Note: the PDK is modified. The flow below ran on ASAP7 with modified .lib files, in which the cells' delays, pin capacitances and power were randomly rescaled. The results are therefore not those of the original ASAP7. The other PDK files (.lef, .gds, wire RC) are unchanged.

**config.mk**
```make
export PLATFORM = asap7
export DESIGN_NAME = hbridge_deadtime_drv
export DESIGN_NICKNAME = d
export VERILOG_FILES = /design/src/rtl/hbridge_deadtime_drv_pkg.sv /design/src/rtl/hb_leg_deadtime.sv /design/src/rtl/hbridge_deadtime_drv.sv
export SDC_FILE = /design/constraint.sdc
export NUM_CORES = 1
export LEC_CHECK = 0
export BC_NLDM_LIB_FILES = /design/modified/asap7sc7p5t_AO_RVT_FF_nldm_211120.lib /design/modified/asap7sc7p5t_INVBUF_RVT_FF_nldm_220122.lib /design/modified/asap7sc7p5t_OA_RVT_FF_nldm_211120.lib /design/modified/asap7sc7p5t_SIMPLE_RVT_FF_nldm_211120.lib /design/modified/asap7sc7p5t_SEQ_RVT_FF_nldm_220123.lib
export BUFFER_PORTS_ARGS = -buffer_cell BUFx2_ASAP7_75t_R
export CORE_UTILIZATION = 60
export CORNER = BC
export DETAILED_ROUTE_END_ITERATION = 7
export PLACE_DENSITY = 0.81
export SETUP_SLACK_MARGIN = 10.0
export SLEW_MARGIN = 20
export SYNTH_ARGS = -nofsm -noshare
export SYNTH_HDL_FRONTEND = slang
export SYNTH_SLANG_ARGS = --single-unit
export TNS_END_PERCENT = 1
```
**constraint.sdc**
```tcl
# times in ps, capacitances in fF
create_clock -name clk_in -period 230 [get_ports clk_in]
set_input_delay 23 -clock clk_in [delete_from_list [all_inputs] [get_ports clk_in]]
set_output_delay 23 -clock clk_in [all_outputs]
set_load 1 [all_outputs]
```
**src/rtl/hbridge_deadtime_drv_pkg.sv**
```systemverilog
// Shared definitions for the H-bridge gate-drive stage: state codes, gate bit
// positions and the direction encoding also used by the PWM stage.
package hbridge_deadtime_drv_pkg;

   localparam int unsigned STATE_W = 3;

   typedef enum logic [STATE_W-1:0] {
      ST_OFF     = 3'd0,
      ST_RUN_FWD = 3'd1,
      ST_RUN_REV = 3'd2,
      ST_BRAKE   = 3'd3,
      ST_FAULT   = 3'd4
   } hb_state_e;

   // gate_out = {AH, AL, BH, BL}
   localparam int unsigned GATE_AH = 3;
   localparam int unsigned GATE_AL = 2;
   localparam int unsigned GATE_BH = 1;
   localparam int unsigned GATE_BL = 0;

   localparam logic [1:0] DIR_FWD = 2'b10;
   localparam logic [1:0] DIR_REV = 2'b01;

   typedef struct packed {
      logic en;
      logic cmd;
   } leg_cmd_t;

   // Run state requested by a direction code; anything but FWD/REV means coast.
   function automatic hb_state_e dir_target(input logic [1:0] dir);
      case (dir)
         DIR_FWD: return ST_RUN_FWD;
         DIR_REV: return ST_RUN_REV;
         default: return ST_OFF;
      endcase
   endfunction

endpackage

```
**src/rtl/hb_leg_deadtime.sv**
```systemverilog
// One half-bridge leg: registered high/low FET drives with break-before-make
// dead-time. A side turns on only after en and cmd have been steady for DT_CYCLES.
module hb_leg_deadtime #(
   parameter int unsigned DT_CYCLES = 16,
   parameter int unsigned DT_W      = 8
) (
   input  logic clk_in,
   input  logic synch_reset_in,
   input  logic en,
   input  logic cmd,
   output logic hi,
   output logic lo
);

   logic [DT_W-1:0] r_timer;
   logic            r_hi;
   logic            r_lo;
   logic            r_en_q;
   logic            r_cmd_q;
   logic            w_same;

   // Any change of enable or command restarts the dead-time window.
   assign w_same = r_en_q & (r_cmd_q == cmd);

   always_ff @(posedge clk_in) begin
      if (synch_reset_in) begin
         r_hi    <= 1'b0;
         r_lo    <= 1'b0;
         r_timer <= DT_W'(DT_CYCLES);
         r_en_q  <= 1'b0;
         r_cmd_q <= 1'b0;
      end else begin
         r_en_q  <= en;
         r_cmd_q <= cmd;
         if (!en) begin
            r_hi    <= 1'b0;
            r_lo    <= 1'b0;
            r_timer <= DT_W'(DT_CYCLES);
         end else if ((r_hi && !cmd) || (r_lo && cmd)) begin
            r_hi    <= 1'b0;
            r_lo    <= 1'b0;
            r_timer <= DT_W'(DT_CYCLES);
         end else if (r_hi || r_lo) begin
            r_timer <= DT_W'(DT_CYCLES);
         end else if (!w_same) begin
            r_timer <= DT_W'(DT_CYCLES);
         end else if (r_timer > DT_W'(1)) begin
            r_timer <= r_timer - DT_W'(1);
         end else begin
            r_hi <= cmd;
            r_lo <= ~cmd;
         end
      end
   end

   assign hi = r_hi;
   assign lo = r_lo;

endmodule

```
**src/rtl/hbridge_deadtime_drv.sv**
```systemverilog
// H-bridge gate driver: direction FSM with timed brake on reversal, sticky
// fault shutdown, and two dead-time legs whose flops drive the gate pins.
module hbridge_deadtime_drv
   import hbridge_deadtime_drv_pkg::*;
#(
   parameter int unsigned DT_CYCLES = 16,
   parameter int unsigned DT_W      = 8,
   parameter int unsigned BRAKE_CE  = 1024,
   parameter int unsigned BRAKE_W   = 16
) (
   input  logic               clk_in,
   input  logic               synch_reset_in,
   input  logic               CE_in,
   input  logic               pwm_in,
   input  logic [1:0]         dir_in,
   input  logic               fault_in,
   input  logic               fault_clear_in,
   output logic [3:0]         gate_out,
   output logic [STATE_W-1:0] state_out,
   output logic               fault_out
);

   hb_state_e          r_state;
   logic [BRAKE_W-1:0] r_brake_cnt;
   logic               r_fault;
   leg_cmd_t           w_leg_a;
   leg_cmd_t           w_leg_b;
   logic               w_a_hi;
   logic               w_a_lo;
   logic               w_b_hi;
   logic               w_b_lo;

   // Leg commands from the current state; a live fault drops both enables so
   // the gates go dark on the same edge that latches FAULT.
   always_comb begin
      w_leg_a = '0;
      w_leg_b = '0;
      case (r_state)
         ST_RUN_FWD: begin
            w_leg_a.en  = 1'b1;
            w_leg_a.cmd = pwm_in;
            w_leg_b.en  = 1'b1;
         end
         ST_RUN_REV: begin
            w_leg_a.en  = 1'b1;
            w_leg_b.en  = 1'b1;
            w_leg_b.cmd = pwm_in;
         end
         ST_BRAKE: begin
            w_leg_a.en = 1'b1;
            w_leg_b.en = 1'b1;
         end
         default: ;
      endcase
      if (fault_in) begin
         w_leg_a.en = 1'b0;
         w_leg_b.en = 1'b0;
      end
   end

   always_ff @(posedge clk_in) begin
      if (synch_reset_in) begin
         r_state     <= ST_OFF;
         r_brake_cnt <= '0;
         r_fault     <= 1'b0;
      end else if (fault_in) begin
         r_state <= ST_FAULT;
         r_fault <= 1'b1;
      end else if (CE_in) begin
         case (r_state)
            ST_OFF: r_state <= dir_target(dir_in);
            ST_RUN_FWD: begin
               if (dir_in == DIR_REV) begin
                  r_state     <= ST_BRAKE;
                  r_brake_cnt <= BRAKE_W'(BRAKE_CE);
               end else if (dir_in != DIR_FWD) begin
                  r_state <= ST_OFF;
               end
            end
            ST_RUN_REV: begin
               if (dir_in == DIR_FWD) begin
                  r_state     <= ST_BRAKE;
                  r_brake_cnt <= BRAKE_W'(BRAKE_CE);
               end else if (dir_in != DIR_REV) begin
                  r_state <= ST_OFF;
               end
            end
            // Brake length is fixed at entry; dir is only looked at on exit.
            ST_BRAKE: begin
               if (r_brake_cnt <= BRAKE_W'(1)) begin
                  r_brake_cnt <= '0;
                  r_state     <= dir_target(dir_in);
               end else begin
                  r_brake_cnt <= r_brake_cnt - BRAKE_W'(1);
               end
            end
            ST_FAULT: begin
               if (fault_clear_in) begin
                  r_state <= ST_OFF;
                  r_fault <= 1'b0;
               end
            end
            default: r_state <= ST_OFF;
         endcase
      end
   end

   hb_leg_deadtime #(
      .DT_CYCLES (DT_CYCLES),
      .DT_W      (DT_W)
   ) u_leg_a (
      .clk_in         (clk_in),
      .synch_reset_in (synch_reset_in),
      .en             (w_leg_a.en),
      .cmd            (w_leg_a.cmd),
      .hi             (w_a_hi),
      .lo             (w_a_lo)
   );

   hb_leg_deadtime #(
      .DT_CYCLES (DT_CYCLES),
      .DT_W      (DT_W)
   ) u_leg_b (
      .clk_in         (clk_in),
      .synch_reset_in (synch_reset_in),
      .en             (w_leg_b.en),
      .cmd            (w_leg_b.cmd),
      .hi             (w_b_hi),
      .lo             (w_b_lo)
   );

   always_comb begin
      gate_out          = '0;
      gate_out[GATE_AH] = w_a_hi;
      gate_out[GATE_AL] = w_a_lo;
      gate_out[GATE_BH] = w_b_hi;
      gate_out[GATE_BL] = w_b_lo;
   end

   assign state_out = r_state;
   assign fault_out = r_fault;

endmodule

```
**asap7_excerpts/config.mk**
```make
# Excerpt of asap7/config.mk
# The design's config.mk overrides what is set with ?=.
export DONT_USE_CELLS          = *x1p*_ASAP7* *xp*_ASAP7*
export DONT_USE_CELLS          += SDF* ICG*
export IO_PLACER_H             ?= M4
export IO_PLACER_V             ?= M5
export MIN_ROUTING_LAYER       ?= M2
export MIN_CLK_ROUTING_LAYER   ?= M4
export MAX_ROUTING_LAYER       ?= M7
```
**asap7_excerpts/tech.lef**
```lef
# Excerpt of asap7/lef/asap7_tech_1x_201209.lef
LAYER M1
  TYPE ROUTING ;
  DIRECTION VERTICAL ;
  PITCH 0.036 ;
  WIDTH 0.018 ;
END M1
LAYER M2
  TYPE ROUTING ;
  DIRECTION HORIZONTAL ;
  WIDTH 0.018 ;
  PITCH 0.045 0.036 ;
END M2
LAYER M3
  TYPE ROUTING ;
  DIRECTION VERTICAL ;
  PITCH 0.036 ;
  WIDTH 0.018 ;
END M3
LAYER M4
  TYPE ROUTING ;
  DIRECTION HORIZONTAL ;
  PITCH 0.048 ;
  WIDTH 0.024 ;
END M4
LAYER M5
  TYPE ROUTING ;
  DIRECTION VERTICAL ;
  PITCH 0.048 ;
  WIDTH 0.024 ;
END M5
LAYER M6
  TYPE ROUTING ;
  DIRECTION HORIZONTAL ;
  PITCH 0.064 ;
  WIDTH 0.032 ;
END M6
LAYER M7
  TYPE ROUTING ;
  DIRECTION VERTICAL ;
  PITCH 0.064 ;
  WIDTH 0.032 ;
  TYPE ROUTING ;
  DIRECTION VERTICAL ;
END M7
# Excerpt of asap7/lef/asap7sc7p5t_28_R_1x_220121a.lef
SITE asap7sc7p5t
  CLASS CORE ;
  SIZE 0.054 BY 0.270 ;
END asap7sc7p5t
```
**asap7_excerpts/setRC.tcl**
```tcl
# Excerpt of asap7/setRC.tcl
# kohm/um and fF/um, for estimates until the routed wires are extracted.
set_layer_rc -layer M2 -resistance 4.62311E-02 -capacitance 1.84542E-01
set_layer_rc -layer M3 -resistance 3.63251E-02 -capacitance 1.53955E-01
set_layer_rc -layer M4 -resistance 2.03083E-02 -capacitance 1.89434E-01
set_layer_rc -layer M5 -resistance 1.93005E-02 -capacitance 1.71593E-01
set_layer_rc -layer M6 -resistance 1.18619E-02 -capacitance 1.76146E-01
set_layer_rc -layer M7 -resistance 1.25311E-02 -capacitance 1.47030E-01
set_wire_rc -signal -resistance 3.23151E-02 -capacitance 1.73323E-01
set_wire_rc -clock -resistance 5.13971E-02 -capacitance 1.44549E-01
```
**asap7_excerpts/modified/cells.lib**
```liberty
/* modified .lib: these are not the original PDK's values */
/* An excerpt, not the whole library; the values are the modified ones that the flow read. Cells:
   for some kinds of gate, the type with the most instances after synthesis (run 1). Some cells of
   the worst setup path after synthesis (run 1) are included. Delay tables are given for some arcs
   of that path, cut to the rows and columns near its slews and loads. Of an arc's conditions, only
   those that set its delay on the path are kept. The other tables are samples, cut to their first
   index points. Units and nominal conditions, the same in each file, are given once. Everything
   else is left out. */
/* /design/modified/asap7sc7p5t_AO_RVT_FF_nldm_211120.lib (modified) */
library (asap7sc7p5t_AO_RVT_FF_nldm_211120) {
  delay_model : table_lookup;
  capacitive_load_unit (1,ff);
  leakage_power_unit : "1pW";
  time_unit : "1ps";
  voltage_unit : "1V";
  nom_voltage : 0.77;
  lu_table_template (delay_template_7x7_x1) {
    variable_1 : input_net_transition;
    variable_2 : total_output_net_capacitance;
  }
  cell (AOI21x1_ASAP7_75t_R) {
    area : 0.11664;
    leakage_power () {
      value : 41.2042;
    }
    pin (Y) {
      direction : output;
      function : "(!A1 * !B) + (!A2 * !B)";
      timing () {
        related_pin : "A1";
        timing_sense : negative_unate;
        timing_type : combinational;
        cell_rise (delay_template_7x7_x1) {
          index_1 ("5, 10, 20");
          index_2 ("0.36, 0.72, 1.44");
          values ( \
            "3.75993, 4.41275, 5.65661", \
            "4.35226, 5.078, 6.34341", \
            "5.16267, 5.99832, 7.49026" \
          );
        }
      }
    }
    pin (A1) {
      direction : input;
      capacitance : 1.57453;
    }
    pin (A2) {
      direction : input;
      capacitance : 1.38401;
    }
    pin (B) {
      direction : input;
      capacitance : 1.57686;
    }
  }
}
/* /design/modified/asap7sc7p5t_INVBUF_RVT_FF_nldm_220122.lib (modified) */
library (asap7sc7p5t_INVBUF_RVT_FF_nldm_211120) {
  lu_table_template (delay_template_7x7_x1) {
    variable_1 : input_net_transition;
    variable_2 : total_output_net_capacitance;
  }
  cell (BUFx2_ASAP7_75t_R) {
    area : 0.0729;
    leakage_power () {
      value : 45.2289;
    }
    pin (Y) {
      direction : output;
      function : "A";
      timing () {
        related_pin : "A";
        timing_sense : positive_unate;
        timing_type : combinational;
        cell_rise (delay_template_7x7_x1) {
          index_1 ("10, 20, 40");
          index_2 ("5.76, 11.52");
          values ( \
            "16.8363, 23.1207", \
            "19.0297, 25.3132", \
            "22.1055, 28.449" \
          );
        }
      }
    }
    pin (A) {
      direction : input;
      capacitance : 0.715532;
    }
  }
  cell (INVx1_ASAP7_75t_R) {
    area : 0.04374;
    leakage_power () {
      value : 16.3081;
    }
    pin (Y) {
      direction : output;
      function : "!A";
      timing () {
        related_pin : "A";
        timing_sense : negative_unate;
        timing_type : combinational;
        cell_rise (delay_template_7x7_x1) {
          index_1 ("5, 10, 20");
          index_2 ("0.72, 1.44");
          values ( \
            "4.42733, 6.11076", \
            "5.68724, 7.54427", \
            "7.47025, 9.93696" \
          );
        }
      }
    }
    pin (A) {
      direction : input;
      capacitance : 0.765762;
    }
  }
}
/* /design/modified/asap7sc7p5t_OA_RVT_FF_nldm_211120.lib (modified) */
library (asap7sc7p5t_OA_RVT_FF_nldm_211120) {
  lu_table_template (delay_template_7x7_x1) {
    variable_1 : input_net_transition;
    variable_2 : total_output_net_capacitance;
  }
  power_lut_template (power_template_7x7_x1) {
    variable_1 : input_transition_time;
    variable_2 : total_output_net_capacitance;
  }
  cell (OA21x2_ASAP7_75t_R) {
    area : 0.10206;
    leakage_power () {
      value : 44.9893;
    }
    pin (Y) {
      direction : output;
      function : "(A1 * B) + (A2 * B)";
      timing () {
        related_pin : "B";
        timing_sense : positive_unate;
        timing_type : combinational;
        when : "(A1 * !A2)";
        cell_rise (delay_template_7x7_x1) {
          index_1 ("10, 20");
          index_2 ("1.44, 2.88");
          values ( \
            "12.854, 14.766", \
            "14.1987, 16.108" \
          );
        }
      }
      internal_power () {
        related_pin : "B";
        when : "(!A1 * A2)";
        rise_power (power_template_7x7_x1) {
          index_1 ("5, 10");
          index_2 ("1.44, 2.88, 5.76");
          values ( \
            "0.367026, 0.384011, 0.402938", \
            "0.357053, 0.372911, 0.392844" \
          );
        }
      }
    }
    pin (A1) {
      direction : input;
      capacitance : 0.729661;
    }
    pin (A2) {
      direction : input;
      capacitance : 0.765218;
    }
    pin (B) {
      direction : input;
      capacitance : 0.750859;
    }
  }
}
/* /design/modified/asap7sc7p5t_SIMPLE_RVT_FF_nldm_211120.lib (modified) */
library (asap7sc7p5t_SIMPLE_RVT_FF_nldm_250407) {
  lu_table_template (delay_template_7x7) {
    variable_1 : input_net_transition;
    variable_2 : total_output_net_capacitance;
  }
  power_lut_template (power_template_7x7) {
    variable_1 : input_transition_time;
    variable_2 : total_output_net_capacitance;
  }
  cell (AND3x1_ASAP7_75t_R) {
    area : 0.08748;
    cell_leakage_power : 26.4377;
    leakage_power () {
      value : 26.4377;
    }
    pin (Y) {
      direction : output;
      function : "(A * B * C)";
      internal_power () {
        related_pin : "C";
        rise_power (power_template_7x7) {
          index_1 ("5, 10");
          index_2 ("0.72, 1.44");
          values ( \
            "0.40558, 0.416594", \
            "0.393621, 0.404516" \
          );
        }
      }
    }
    pin (A) {
      direction : input;
      capacitance : 0.646789;
    }
    pin (B) {
      direction : input;
      capacitance : 0.606323;
    }
    pin (C) {
      direction : input;
      capacitance : 0.638963;
    }
  }
  cell (AND4x1_ASAP7_75t_R) {
    area : 0.10206;
    pin (Y) {
      direction : output;
      function : "(A * B * C * D)";
      timing () {
        related_pin : "B";
        timing_sense : positive_unate;
        timing_type : combinational;
        cell_rise (delay_template_7x7) {
          index_1 ("10, 20");
          index_2 ("2.88, 5.76");
          values ( \
            "16.5106, 21.2941", \
            "17.6294, 22.4121" \
          );
        }
      }
    }
    pin (A) {
      direction : input;
      capacitance : 0.651014;
    }
    pin (B) {
      direction : input;
      capacitance : 0.60772;
    }
    pin (C) {
      direction : input;
      capacitance : 0.60599;
    }
    pin (D) {
      direction : input;
      capacitance : 0.623755;
    }
  }
  cell (NAND2x1_ASAP7_75t_R) {
    area : 0.08748;
    cell_leakage_power : 27.0184;
    leakage_power () {
      value : 27.0184;
    }
    pin (Y) {
      direction : output;
      function : "(!A) + (!B)";
      timing () {
        related_pin : "A";
        timing_sense : negative_unate;
        timing_type : combinational;
        cell_fall (delay_template_7x7) {
          index_1 ("10, 20");
          index_2 ("1.44, 2.88");
          values ( \
            "5.40671, 7.36956", \
            "6.30448, 8.54489" \
          );
        }
      }
    }
    pin (A) {
      direction : input;
      capacitance : 1.23004;
    }
    pin (B) {
      direction : input;
      capacitance : 1.23183;
    }
  }
  cell (NOR2x1_ASAP7_75t_R) {
    area : 0.08748;
    cell_leakage_power : 23.3952;
    leakage_power () {
      value : 23.3952;
    }
    pin (Y) {
      direction : output;
      function : "(!A * !B)";
      timing () {
        related_pin : "A";
        timing_sense : negative_unate;
        timing_type : combinational;
        cell_rise (delay_template_7x7) {
          index_1 ("5, 10");
          index_2 ("0.72, 1.44");
          values ( \
            "5.83477, 7.45926", \
            "6.88282, 8.55916" \
          );
        }
      }
    }
    pin (A) {
      direction : input;
      capacitance : 1.01318;
    }
    pin (B) {
      direction : input;
      capacitance : 1.0269;
    }
  }
  cell (OR3x1_ASAP7_75t_R) {
    area : 0.08748;
    cell_leakage_power : 42.2279;
    leakage_power () {
      value : 42.2279;
    }
    pin (Y) {
      direction : output;
      function : "(A) + (B) + (C)";
      timing () {
        related_pin : "C";
        timing_sense : positive_unate;
        timing_type : combinational;
        cell_fall (delay_template_7x7) {
          index_1 ("10, 20");
          index_2 ("1.44, 2.88");
          values ( \
            "22.5026, 26.6331", \
            "24.1428, 28.2752" \
          );
        }
      }
    }
    pin (A) {
      direction : input;
      capacitance : 0.601399;
    }
    pin (B) {
      direction : input;
      capacitance : 0.564132;
    }
    pin (C) {
      direction : input;
      capacitance : 0.594567;
    }
  }
  cell (XNOR2x2_ASAP7_75t_R) {
    area : 0.16038;
    cell_leakage_power : 92.619;
    leakage_power () {
      value : 92.619;
    }
    pin (Y) {
      direction : output;
      function : "(A * B) + (!A * !B)";
      timing () {
        related_pin : "B";
        timing_sense : non_unate;
        timing_type : combinational;
        cell_rise (delay_template_7x7) {
          index_1 ("10, 20");
          index_2 ("1.44, 2.88");
          values ( \
            "20.0082, 22.093", \
            "22.4317, 24.5152" \
          );
        }
      }
    }
    pin (A) {
      direction : input;
      capacitance : 0.995661;
    }
    pin (B) {
      direction : input;
      capacitance : 0.933193;
    }
  }
}
/* /design/modified/asap7sc7p5t_SEQ_RVT_FF_nldm_220123.lib (modified) */
library (asap7sc7p5t_SEQ_RVT_FF_nldm_220123) {
  lu_table_template (delay_template_7x7) {
    variable_1 : input_net_transition;
    variable_2 : total_output_net_capacitance;
  }
  power_lut_template (passive_power_template_7x1) {
    variable_1 : input_transition_time;
  }
  cell (DFFHQNx1_ASAP7_75t_R) {
    area : 0.2916;
    leakage_power () {
      value : 105.489;
    }
    pin (QN) {
      direction : output;
      function : "IQN";
      timing () {
        related_pin : "CLK";
        timing_sense : non_unate;
        timing_type : rising_edge;
        cell_rise (delay_template_7x7) {
          index_1 ("5, 10");
          index_2 ("1.44, 2.88, 5.76, 11.52");
          values ( \
            "25.9603, 29.773, 36.1546, 47.3255", \
            "27.0335, 30.8505, 37.2465, 48.4265" \
          );
        }
      }
    }
    pin (CLK) {
      direction : input;
      capacitance : 0.626412;
      internal_power () {
        when : "(!D * !QN)";
        fall_power (passive_power_template_7x1) {
          index_1 ("5, 10");
          values ( \
            "0.82483, 0.818172" \
          );
        }
      }
    }
    pin (D) {
      direction : input;
      capacitance : 0.74562;
    }
    ff (IQN,IQNN) {
      clocked_on : "CLK";
      next_state : "!D";
    }
  }
}
```
(results with the modified .lib)
* Cells and area after synthesis (run 1), for the excerpt's cell types *
instances and area
  cell                           number  area (µm²)
  DFFHQNx1                       43      12.539
  AND3x1                         26      2.274
  OA21x2                         22      2.245
  INVx1                          22      0.962
  AND4x1                         14      1.429
  AOI21x1                        10      1.166
  NAND2x1                        10      0.875
  NOR2x1                         9       0.787
  OR3x1                          9       0.787
  XNOR2x2                        8       1.283
  BUFx2                          8       0.583
  types not in the excerpt (24)  72      8.500
  total                          253     33.432

* Cell delays on the worst setup path before layout (run 1) *
Ideal clock, no wire load.

launch
  path kind = flip-flop to flip-flop
  launch clock arrival = 0.0 ps

arcs
  cell      timing arc  edges         input slew (ps)  load (fF)  arc delay (ps)
  DFFHQNx1  CLK -> QN   rise -> rise  0.0              2.91       28.8
  BUFx2     A -> Y      rise -> rise  18.2             7.01       20.0
  NAND2x1   A -> Y      rise -> fall  19.3             1.62       6.5
  OR3x1     C -> Y      fall -> fall  10.4             2.50       25.6
  XNOR2x2   B -> Y      fall -> rise  16.6             2.83       23.6
  AND4x1    B -> Y      rise -> rise  12.0             3.37       17.5
  OA21x2    B -> Y      rise -> rise  14.7             0.75       12.6

end of the path
  arrival time = 134.6 ps
  data required time = 219.6 ps
  slack = 84.9 ps

(results with the modified .lib)
==> impl_metrics.csv, run 1 <==
group,metric,value,unit
clocking,root_buffer,"BUFx2",
sta,slew_headroom,0.843,
final_layout,drive_gt1_frac,0.340,
clocking,cts_setup_buffers,0,
synthesis,yosysSeqAreaShare,0.375,
placed_design,hpwl,371,um
routing,drt-total-wl,500,um
routing,drc,0,
synthesis,synthFlopType,"DFFHQNx1",
sta,finalSetupViolCount,0,
setup_path,critPathRequiredTime,258,ps
floorplanning,core,53.9,um^2
setup_path,cp-start-kind,"flip-flop",
synthesis,yosysWarnings,1,
clocking,clock-sinks,43,
sta,fin_tns_setup,0,ps
floorplanning,fp.dieH,9.46,um
global_route,grt_pass1_wl,843,um
placed_design,gp_congestion,0.509,
synthesis,yosysUniqueCellTypes,35,
floorplanning,placementRows,27,
clocking,ctsResizeCount,0,
final_layout,area_growth_syn_to_layout,7.63,%
clocking,clkTransAtPathRegs,25,ps
final_layout,layout_common_cells,"DFFHQNx1 (43), AND3x1 (26), INVx1 (22), OA21x2 (22), BUFx2 (21)",
worst_hold_path,hp-class,"primary input to flip-flop",
floorplanning,die_x,9.46,um
floorplanning,start_util,0.620,
routing,drtAntennaViolNets,0,
sta,maxSlewViolCount,0,
final_layout,diodes,0,
sta,fin_ws,62.8,ps
global_route,grt_util_all_layers,0.0725,
sta,worst_pin_slew,50.4,ps
sta,grt_setup_unrepaired,"no",
placed_design,port_buffers,15,
sta,min_period,167,ps
routing,vias,2243,
synthesis,netlist_area,33.4,um^2
global_route,overflow,0,
outcome,status,"finished, final reports clean",
power,powerDensity,17600,nW/um^2
clocking,cts_max_path_buffers,2,
power,vdd_drop_max,0.00442,V
synthesis,ys_ff_latch,43,
synthesis,avgSynthCellArea,0.132,um^2
routing,wl_per_cell,1.57,um
routing,dr.first_iter.drc_count,35,
setup_path,crit_fanout,22,
clocking,htree_num_levels,2,
global_route,grt_max_degree,23,
floorplanning,ios,16,
sta,hold_violations,0,
clocking,cts_buffers,5,
power,power_leakage,12.5,nW
global_route,grt_pass1_vias,2031,
final_layout,layout_commonest_cell,"DFFHQNx1",
job,cap_violations,0,
setup_path,worstPathArrival,195,ps
sta,clock_skew,4.05,ps
setup_path,critical_path_class,"flip-flop to flip-flop",
placed_design,pre_cts_ws,63.6,ps
synthesis,synth_cells,253,
setup_path,endpoint_kind,"flip-flop",
routing,avgViaCountPerCell,7.03,
clocking,clk_latency,35,ps
power,power,633,uW
clocking,tritoncts,"done",
sta,period_share,0.727,
synthesis,syn-num-nets,261,
final_layout,finish.net_count,273,
sta,max_freq,5980,MHz
final_layout,post-route-util,0.667,
routing,drt-pass1-iter-count,2,
synthesis,synthArstFlopShare,0,
floorplanning,dieArea,89.6,um^2
sequential cells by signal, indices dropped and copies added (netlist names), 3 cells and up:
name and cells:
state_out 3, u_leg_b.r_timer 8, u_leg_a.r_timer 8, r_brake_cnt 16
cells in the mapped netlist, drive strengths merged, types with 5 or more instances:
cell    number  area (um^2)
AND2        13         1.20
NAND2       10        0.875
AOI21       10         1.17
OR4          5        0.510
AND4        16         1.66
AND3        29         2.58
DFFHQN      43         12.5
BUF         12         1.05
AO21        10        0.875
AND5         6        0.700
NOR2        10        0.933
OA21        22         2.25
XNOR2        8         1.28
OR3         10        0.919
INV         25         1.15
kinds of logic after synthesis:
family / Yosys count / synth area share
buffers and inverters: 37 / 0.0659
AO/OA/AOI/OAI: 59 / 0.213
flip-flops: 43 / 0.375
AND/OR/NAND/NOR: 103 / 0.293
XOR/XNOR: 11 / 0.0528
per-layer routing:
layer,routed length [um],part of all wire,global-route usage
M2,200,0.40,0.161
M3,248,0.50,0.142
M4,37,0.074,0.0222
M5,14,0.028,0.0275
M6,0,0,0
M7,0,0,0
path summary, 6_finish.rpt:
check | startpoint | endpoint | slack (ps) | depth (start not counted)
worst min-delay path | fault_in | state_out[2]$_SDFFE_PP0P_ | 4 | 3
worst max register to register | state_out[2]$_SDFFE_PP0P_ | r_brake_cnt[14]$_SDFFE_PP0P_ | 63 | 6
worst max-delay path | state_out[2]$_SDFFE_PP0P_ | r_brake_cnt[14]$_SDFFE_PP0P_ | 63 | 6
worst min register to register | u_leg_a.r_timer[7]$_SDFFE_PP0N_ | u_leg_a.r_timer[7]$_SDFFE_PP0N_ | 27 | 1
through the flow:
step / area, um^2 / instances / hold slack (ps)
final: 36.0 / 319 / 3.81
after global routing: 36.0 / 319 / 2.82
after CTS: 36.0 / 319 / 3.25
after detailed placement: 35.1 / 311 / 26.5
after global placement: 35.1 / 311 / 26.3
after floorplan: 33.4 / 253 / 25.6
timing repair:
item / in CTS / in global routing
endpoints found under the hold margin: 1 / 0
setup endpoints to repair: 0 / 0
hold buffers: 1 / 0
area by class of cell:
| class | count | area, um^2 |
|---|---|---|
| Inverter | 25 | 1.15 |
| Tap cell | 54 | 1.57 |
| Sequential cell | 43 | 12.5 |
| Timing Repair Buffer | 17 | 1.25 |
| Clock buffer | 7 | 0.773 |
| Fill cell | 296 | 17.9 |
| Multi-Input combinational cell | 173 | 18.7 |
power by group:
group | switching, mW | internal, mW
clock network | 0.104 | 0.132
logic | 0.0339 | 0.0346
registers | 0.00634 | 0.322
worst max-delay path: stages, from the launching register on:
cell	delay, ps
DFFHQNx1	48
INVx3	10
OR4x1	30
AOI221x1	8
BUFx3	28
AND5x1	22
OA21x2	12
(Power assumes the default switching activity.)
==> inputs of run 2 (changes only) <==
Settings changed: ABC_AREA set to 1.
Clock period 230 ps to 160 ps, I/O delays scaled along.
(results with the modified .lib)
==> run 2 against run 1 <==
  * Utilization grew 1.3 points
  * Highest routed layer unchanged
  * Synthesized cell count grew 15%
  * Routed wire length up 8.6%
  * Die area increased by 8.1%
  * Sequential power up 44%
==> impl_metrics.csv, run 2 <==
group,metric,value,unit
final_layout,diodes,0,
final_layout,final_design_area_no_fill,40.0,um^2
global_route,overflow,0,
routing,routed-wl-m4,28,um
placed_design,dpl_cell_area,38.8,um^2
sta,slew_headroom,0.849,
clocking,cts_setup_buffers,0,
synthesis,synth_cells,290,
outcome,status,"finished, final reports clean",
setup_path,critPathRequiredTime,189,ps
final_layout,multi_input_area,21.8,um^2
synthesis,synth_area_leader_cell,"DFFHQNx1",
synthesis,synthArstFlopShare,0,
sta,finalSetupViolCount,0,
setup_path,r2r_slack,17,ps
floorplanning,placementRows,28,
setup_path,worstPathArrival,172,ps
setup_path,rr_worst_depth,6,
clocking,cts_buffers,5,
final_layout,area_growth_syn_to_layout,8.34,%
global_route,grt_pass1_wl,939,um
setup_path,rr_startpoint,"state_out[2]$_SDFFE_PP0P_",
routing,wl_per_cell,1.48,um
floorplanning,start_util,0.627,
power,vdd_drop_max,0.00652,V
job,cap_violations,0,
final_layout,layout_commonest_cell,"DFFHQNx1",
clocking,cts_max_path_buffers,2,
setup_path,cp-start-kind,"flip-flop",
sta,grt_setup_unrepaired,"no",
placed_design,pre_cts_ws,17.5,ps
final_layout,reg.largest.list,"r_brake_cnt (16), u_leg_a.r_timer (8), u_leg_b.r_timer (8)",
routing,drt-pass1-iter-count,3,
sta,clock_skew,4.46,ps
routing,wl_m2,226,um
clocking,ctsResizeCount,0,
floorplanning,ios,16,
clocking,root_buffer,"BUFx2",
worst_hold_path,hold-path-endpoint,"state_out[1]$_SDFFE_PP0P_",
global_route,grt_util_all_layers,0.0722,
clocking,clock-sinks,43,
floorplanning,fp.dieH,9.84,um
clocking,htree_num_levels,2,
synthesis,netlist.area_leader.share,0.340,
final_layout,layout_common_cells,"DFFHQNx1 (43), AND3x1 (36), INVx1 (29)",
setup_path,crit_fanout,9,
routing,top_layer_used,"M5",
worst_hold_path,worstHoldStart,"synch_reset_in",
clocking,clk_latency,36,ps
synthesis,syn-num-nets,298,
synthesis,synth_commonest_cells,"DFFHQNx1 (43), AND3x1 (36), INVx1 (29), AND2x2 (27), NAND2x1 (25)",
sta,worst_pin_slew,48.2,ps
synthesis,yosysWarnings,1,
clocking,clkTransAtPathRegs,27,ps
worst_hold_path,hp-class,"primary input to flip-flop",
global_route,grt_pass1_vias,2290,
final_layout,n_fill_cell,310,
synthesis,yosysSeqAreaShare,0.340,
floorplanning,die_x,9.84,um
synthesis,synthTopCellsByArea,"DFFHQNx1 (34%), AND3x1 (8.5%), AND2x2 (6.4%), AOI21x1 (6.0%), NAND2x1 (5.9%)",
synthesis,avgSynthCellArea,0.127,um^2
routing,vias,2348,
setup_path,r2r_end,"r_brake_cnt[4]$_SDFFE_PP0P_",
final_layout,post-route-util,0.680,
routing,drtAntennaViolNets,0,
routing,avgViaCountPerCell,6.40,
floorplanning,dieArea,96.8,um^2
setup_path,endpoint_kind,"flip-flop",
placed_design,port_buffers,15,
synthesis,synthFlopType,"DFFHQNx1",
final_layout,largest_reg_flops,16,
synthesis,ys_ff_latch,43,
synthesis,netlist_area,36.9,um^2
routing,drt-total-wl,543,um
sta,period_share,0.894,
placed_design,gp_congestion,0.518,
floorplanning,core,58.8,um^2
synthesis,yosysMostFrequentCell,"DFFHQNx1",
synthesis,yosysUniqueCellTypes,30,
routing,wl_m3,272,um
setup_path,critical_path_class,"flip-flop to flip-flop",
sta,min_period,143,ps
routing,dr.first_iter.drc_count,53,
power,powerDensity,23800,nW/um^2
global_route,grt_max_degree,15,
sta,maxSlewViolCount,0,
final_layout,finish.net_count,318,
clocking,cts_hold_buf,4,
sta,hold_violations,0,
placed_design,hpwl,420,um
power,power_leakage,14.1,nW
final_layout,regMostFlops,"r_brake_cnt",
sta,fin_tns_setup,0,ps
sta,fin_ws,17.0,ps
clocking,tritoncts,"done",
routing,drc,0,
worst_hold_path,whs_path_depth,5,
sta,max_freq,6990,MHz
final_layout,drive_gt1_frac,0.315,
final_layout,seq_area,12.5,um^2
[run 2: worst max path at each step]
stage | end | from | slack (ps) | depth (start not counted)
final | r_brake_cnt[4]$_SDFFE_PP0P_ | state_out[2]$_SDFFE_PP0P_ | 17 | 6
after floorplan | r_brake_cnt[3]$_SDFFE_PP0P_ | r_brake_cnt[5]$_SDFFE_PP0P_ | 30 | 7
after CTS | r_brake_cnt[4]$_SDFFE_PP0P_ | state_out[2]$_SDFFE_PP0P_ | 18 | 6
after global placement | r_brake_cnt[4]$_SDFFE_PP0P_ | state_out[2]$_SDFFE_PP0P_ | 20 | 6
after global routing | r_brake_cnt[3]$_SDFFE_PP0P_ | state_out[2]$_SDFFE_PP0P_ | 13 | 7
after detailed placement | r_brake_cnt[3]$_SDFFE_PP0P_ | state_out[2]$_SDFFE_PP0P_ | 18 | 7
[run 2: area by class of cell]
cell class / count / share of cell area
Timing Repair Buffer: 22 / 0.0409
Clock buffer: 6 / 0.0171
Tap cell: 56 / 0.0409
Inverter: 33 / 0.0387
Multi-Input combinational cell: 205 / 0.545
Sequential cell: 43 / 0.314
Clock inverter: 2 / 0.00365
[run 2: power breakdown]
group | total [mW] | internal, mW | switching (mW) | leakage, nW
sequential | 0.472 | 0.463 | 0.00891 | 4.89
clock | 0.344 | 0.178 | 0.166 | 0.332
combinational | 0.133 | 0.0635 | 0.0700 | 8.83
[run 2: cell families (layout without fill, tap and decap cells)]
family                 after synthesis  after routing  synth area share
buffers and inverters               42             63            0.0696
AO/OA/AOI/OAI                       57             57             0.168
XOR/XNOR                            12             12            0.0522
AND/OR/NAND/NOR                    136            136             0.370
flip-flops                          43             43             0.340
[run 2: critical path, stage by stage (launching register included)]
cell and delay (ps):
DFFHQNx1 46, NAND2x2 12, NOR2x2 13, NAND2x2 10, AND4x1 30, AND2x2 12, OA21x2 11
[run 2: layer usage]
metal  global-route usage  vias up
M7                      0        -
M6                      0        0
M5                 0.0252        0
M4                 0.0162       19
M3                  0.146       75
M2                  0.163     1252
M1                      -     1002
[run 2: stage by stage]
stage	hold WS (ps)	total power, mW	std cells
6_report	4.71	0.950	367
4_1_cts	0.986	0.954	366
5_1_grt	3.56	0.970	367
2_1_floorplan	14.9	0.606	290
3_5_place_dp	27.4	0.620	354
3_3_place_gp	27.3	0.618	354
==> inputs of run 3 (changes only) <==
Settings changed: PLACE_DENSITY 0.81 to 0.84.
(results with the modified .lib)
==> run 3 against run 2 <==
  * Combinational power barely moved
  * Routed wire length did not move
  * Clock skew fell by 0.31 ps
  * Worst setup slack improved by 0.24 ps
  * Via count rose by 3.1%
  * Cell count fell by 0.27%
  * Register-to-register slack barely moved
  * Sequential cell count did not move
  * Critical path depth did not move
  * Sequential share of layout area rose by 0.10 points
  * Critical path type unchanged
  * Critical endpoint unchanged
  * Largest cell class unchanged
  * Largest power group unchanged
==> impl_metrics.csv, run 3 (same netlist as run 2, synthesis figures left out) <==
group,metric,value,unit
clocking,htree_num_levels,2,
final_layout,layout_common_cells,"DFFHQNx1 (43), AND3x1 (36), INVx1 (29)",
routing,wl_per_cell,1.48,um
setup_path,critPathMaxStageDelay,46,ps
routing,dr.first_iter.drc_count,36,
final_layout,seq_area,12.5,um^2
floorplanning,die_x,9.84,um
final_layout,finalNonFillerCells,366,
sta,maxSlewViolCount,0,
floorplanning,ios,16,
placed_design,gp_congestion,0.540,
floorplanning,dieArea,96.8,um^2
final_layout,area_growth_syn_to_layout,7.99,%
final_layout,layout_commonest_cell,"DFFHQNx1",
sta,hold_violations,0,
power,power_leakage,14.0,nW
clocking,ctsResizeCount,0,
floorplanning,placementRows,28,
setup_path,endpoint_kind,"flip-flop",
sta,slew_headroom,0.847,
clocking,cts_setup_buffers,0,
placed_design,port_buffers,15,
clocking,clock-sinks,43,
global_route,grt_pass1_wl,936,um
sta,period_share,0.892,
final_layout,final_design_area_no_fill,39.8,um^2
clocking,cts_buffers,5,
worst_hold_path,hp-class,"primary input to flip-flop",
placed_design,pre_cts_ws,18.5,ps
sta,worst_pin_slew,49.0,ps
setup_path,critPathRequiredTime,189,ps
routing,drt-total-wl,543,um
sta,fin_tns_setup,0,ps
setup_path,path_common_cell,"NAND2x2",
sta,max_freq,7010,MHz
setup_path,cp-start-kind,"flip-flop",
sta,fin_ws,17.2,ps
outcome,status,"finished, final reports clean",
floorplanning,start_util,0.627,
floorplanning,fp.dieH,9.84,um
routing,avgViaCountPerCell,6.61,
clocking,cts_max_path_buffers,2,
setup_path,critical_path_class,"flip-flop to flip-flop",
placed_design,dp.cells,354,
power,power,928,uW
final_layout,n_fill_cell,307,
setup_path,path_cells,"NAND2x2 > NOR2x2 > NAND2x2 > AND4x1 > AND2x2 > OA21x2",
routing,drtAntennaViolNets,0,
clocking,root_buffer,"BUFx2",
final_layout,post-route-util,0.678,
final_layout,largest_reg_flops,16,
global_route,grt_pass1_vias,2258,
sta,grt_setup_unrepaired,"no",
job,cap_violations,0,
clocking,tritoncts,"done",
routing,vias,2420,
routing,drt-pass1-iter-count,3,
global_route,overflow,0,
sta,finalSetupViolCount,0,
global_route,grt_util_all_layers,0.0723,
clocking,clk_latency,36,ps
sta,clock_skew,4.14,ps
global_route,grt_max_degree,15,
final_layout,regMostFlops,"r_brake_cnt",
placed_design,hpwl,426,um
final_layout,drive_gt1_frac,0.313,
final_layout,finish.net_count,317,
final_layout,multi_input_area,21.8,um^2
sta,timing.hold.ws,1.54,ps
power,powerDensity,23300,nW/um^2
routing,drc,0,
floorplanning,core,58.8,um^2
setup_path,crit_fanout,9,
sta,min_period,143,ps
setup_path,worstPathArrival,172,ps
final_layout,reg.largest.list,"r_brake_cnt (16), u_leg_a.r_timer (8), u_leg_b.r_timer (8)",
power,vdd_drop_max,0.00708,V
setup_path,cp_slowest_cell,"DFFHQNx1",
placed_design,dpl_cell_area,38.8,um^2
clocking,clkTransAtPathRegs,28,ps
final_layout,diodes,0,
==> run 3: changes by cell type in the layout (fill, tap and decap cells not counted) <==
cell     before  now
BUFx12        0    1
BUFx16f       1    0
BUFx2        25   24
INVx3         3    2
INVx5         0    1
==> run 3: repair_timing <==
action / CTS / global route
hold endpoints to repair: 7 / 1
hold buffers: 3 / 1
endpoints found under the setup margin: 0 / 0
==> run 3: report_power, final <==
part / switching, mW / leakage [nW] / internal (mW)
clock: 0.165 / 0.297 / 0.159
sequential: 0.00899 / 4.89 / 0.463
combinational: 0.0695 / 8.80 / 0.0628
total: 0.243 / 14.0 / 0.685
==> run 3: critical path, delay by kind of cell (launching register included) <==
kind            cells  cell delay (ps)
flops               1               46
compound gates      1               11
simple gates        5               77
==> run 3: final timing paths <==
path         slack, ps                    startpoint  cells past startpoint                            to
max                 17     state_out[2]$_SDFFE_PP0P_                      6   r_brake_cnt[4]$_SDFFE_PP0P_
min                  2                         CE_in                      4  r_brake_cnt[10]$_SDFFE_PP0P_
max reg2reg         17     state_out[2]$_SDFFE_PP0P_                      6   r_brake_cnt[4]$_SDFFE_PP0P_
min reg2reg         28  r_brake_cnt[11]$_SDFFE_PP0P_                      1  r_brake_cnt[11]$_SDFFE_PP0P_
==> run 3: area by class of cell <==
cell class / instances / area share
flip-flops and latches: 43 / 0.315
repair buffers: 21 / 0.0392
clock buffers: 6 / 0.0150
inverters: 33 / 0.0388
well taps: 56 / 0.0410
clock inverters: 2 / 0.00439
multi-input cells: 205 / 0.547
==> run 3: routing by layer <==
metal | wire (um) | global-route usage
M7 | 0 | 0
M6 | 0 | 0
M5 | 16 | 0.0252
M4 | 29 | 0.0179
M3 | 261 | 0.141
M2 | 236 | 0.168
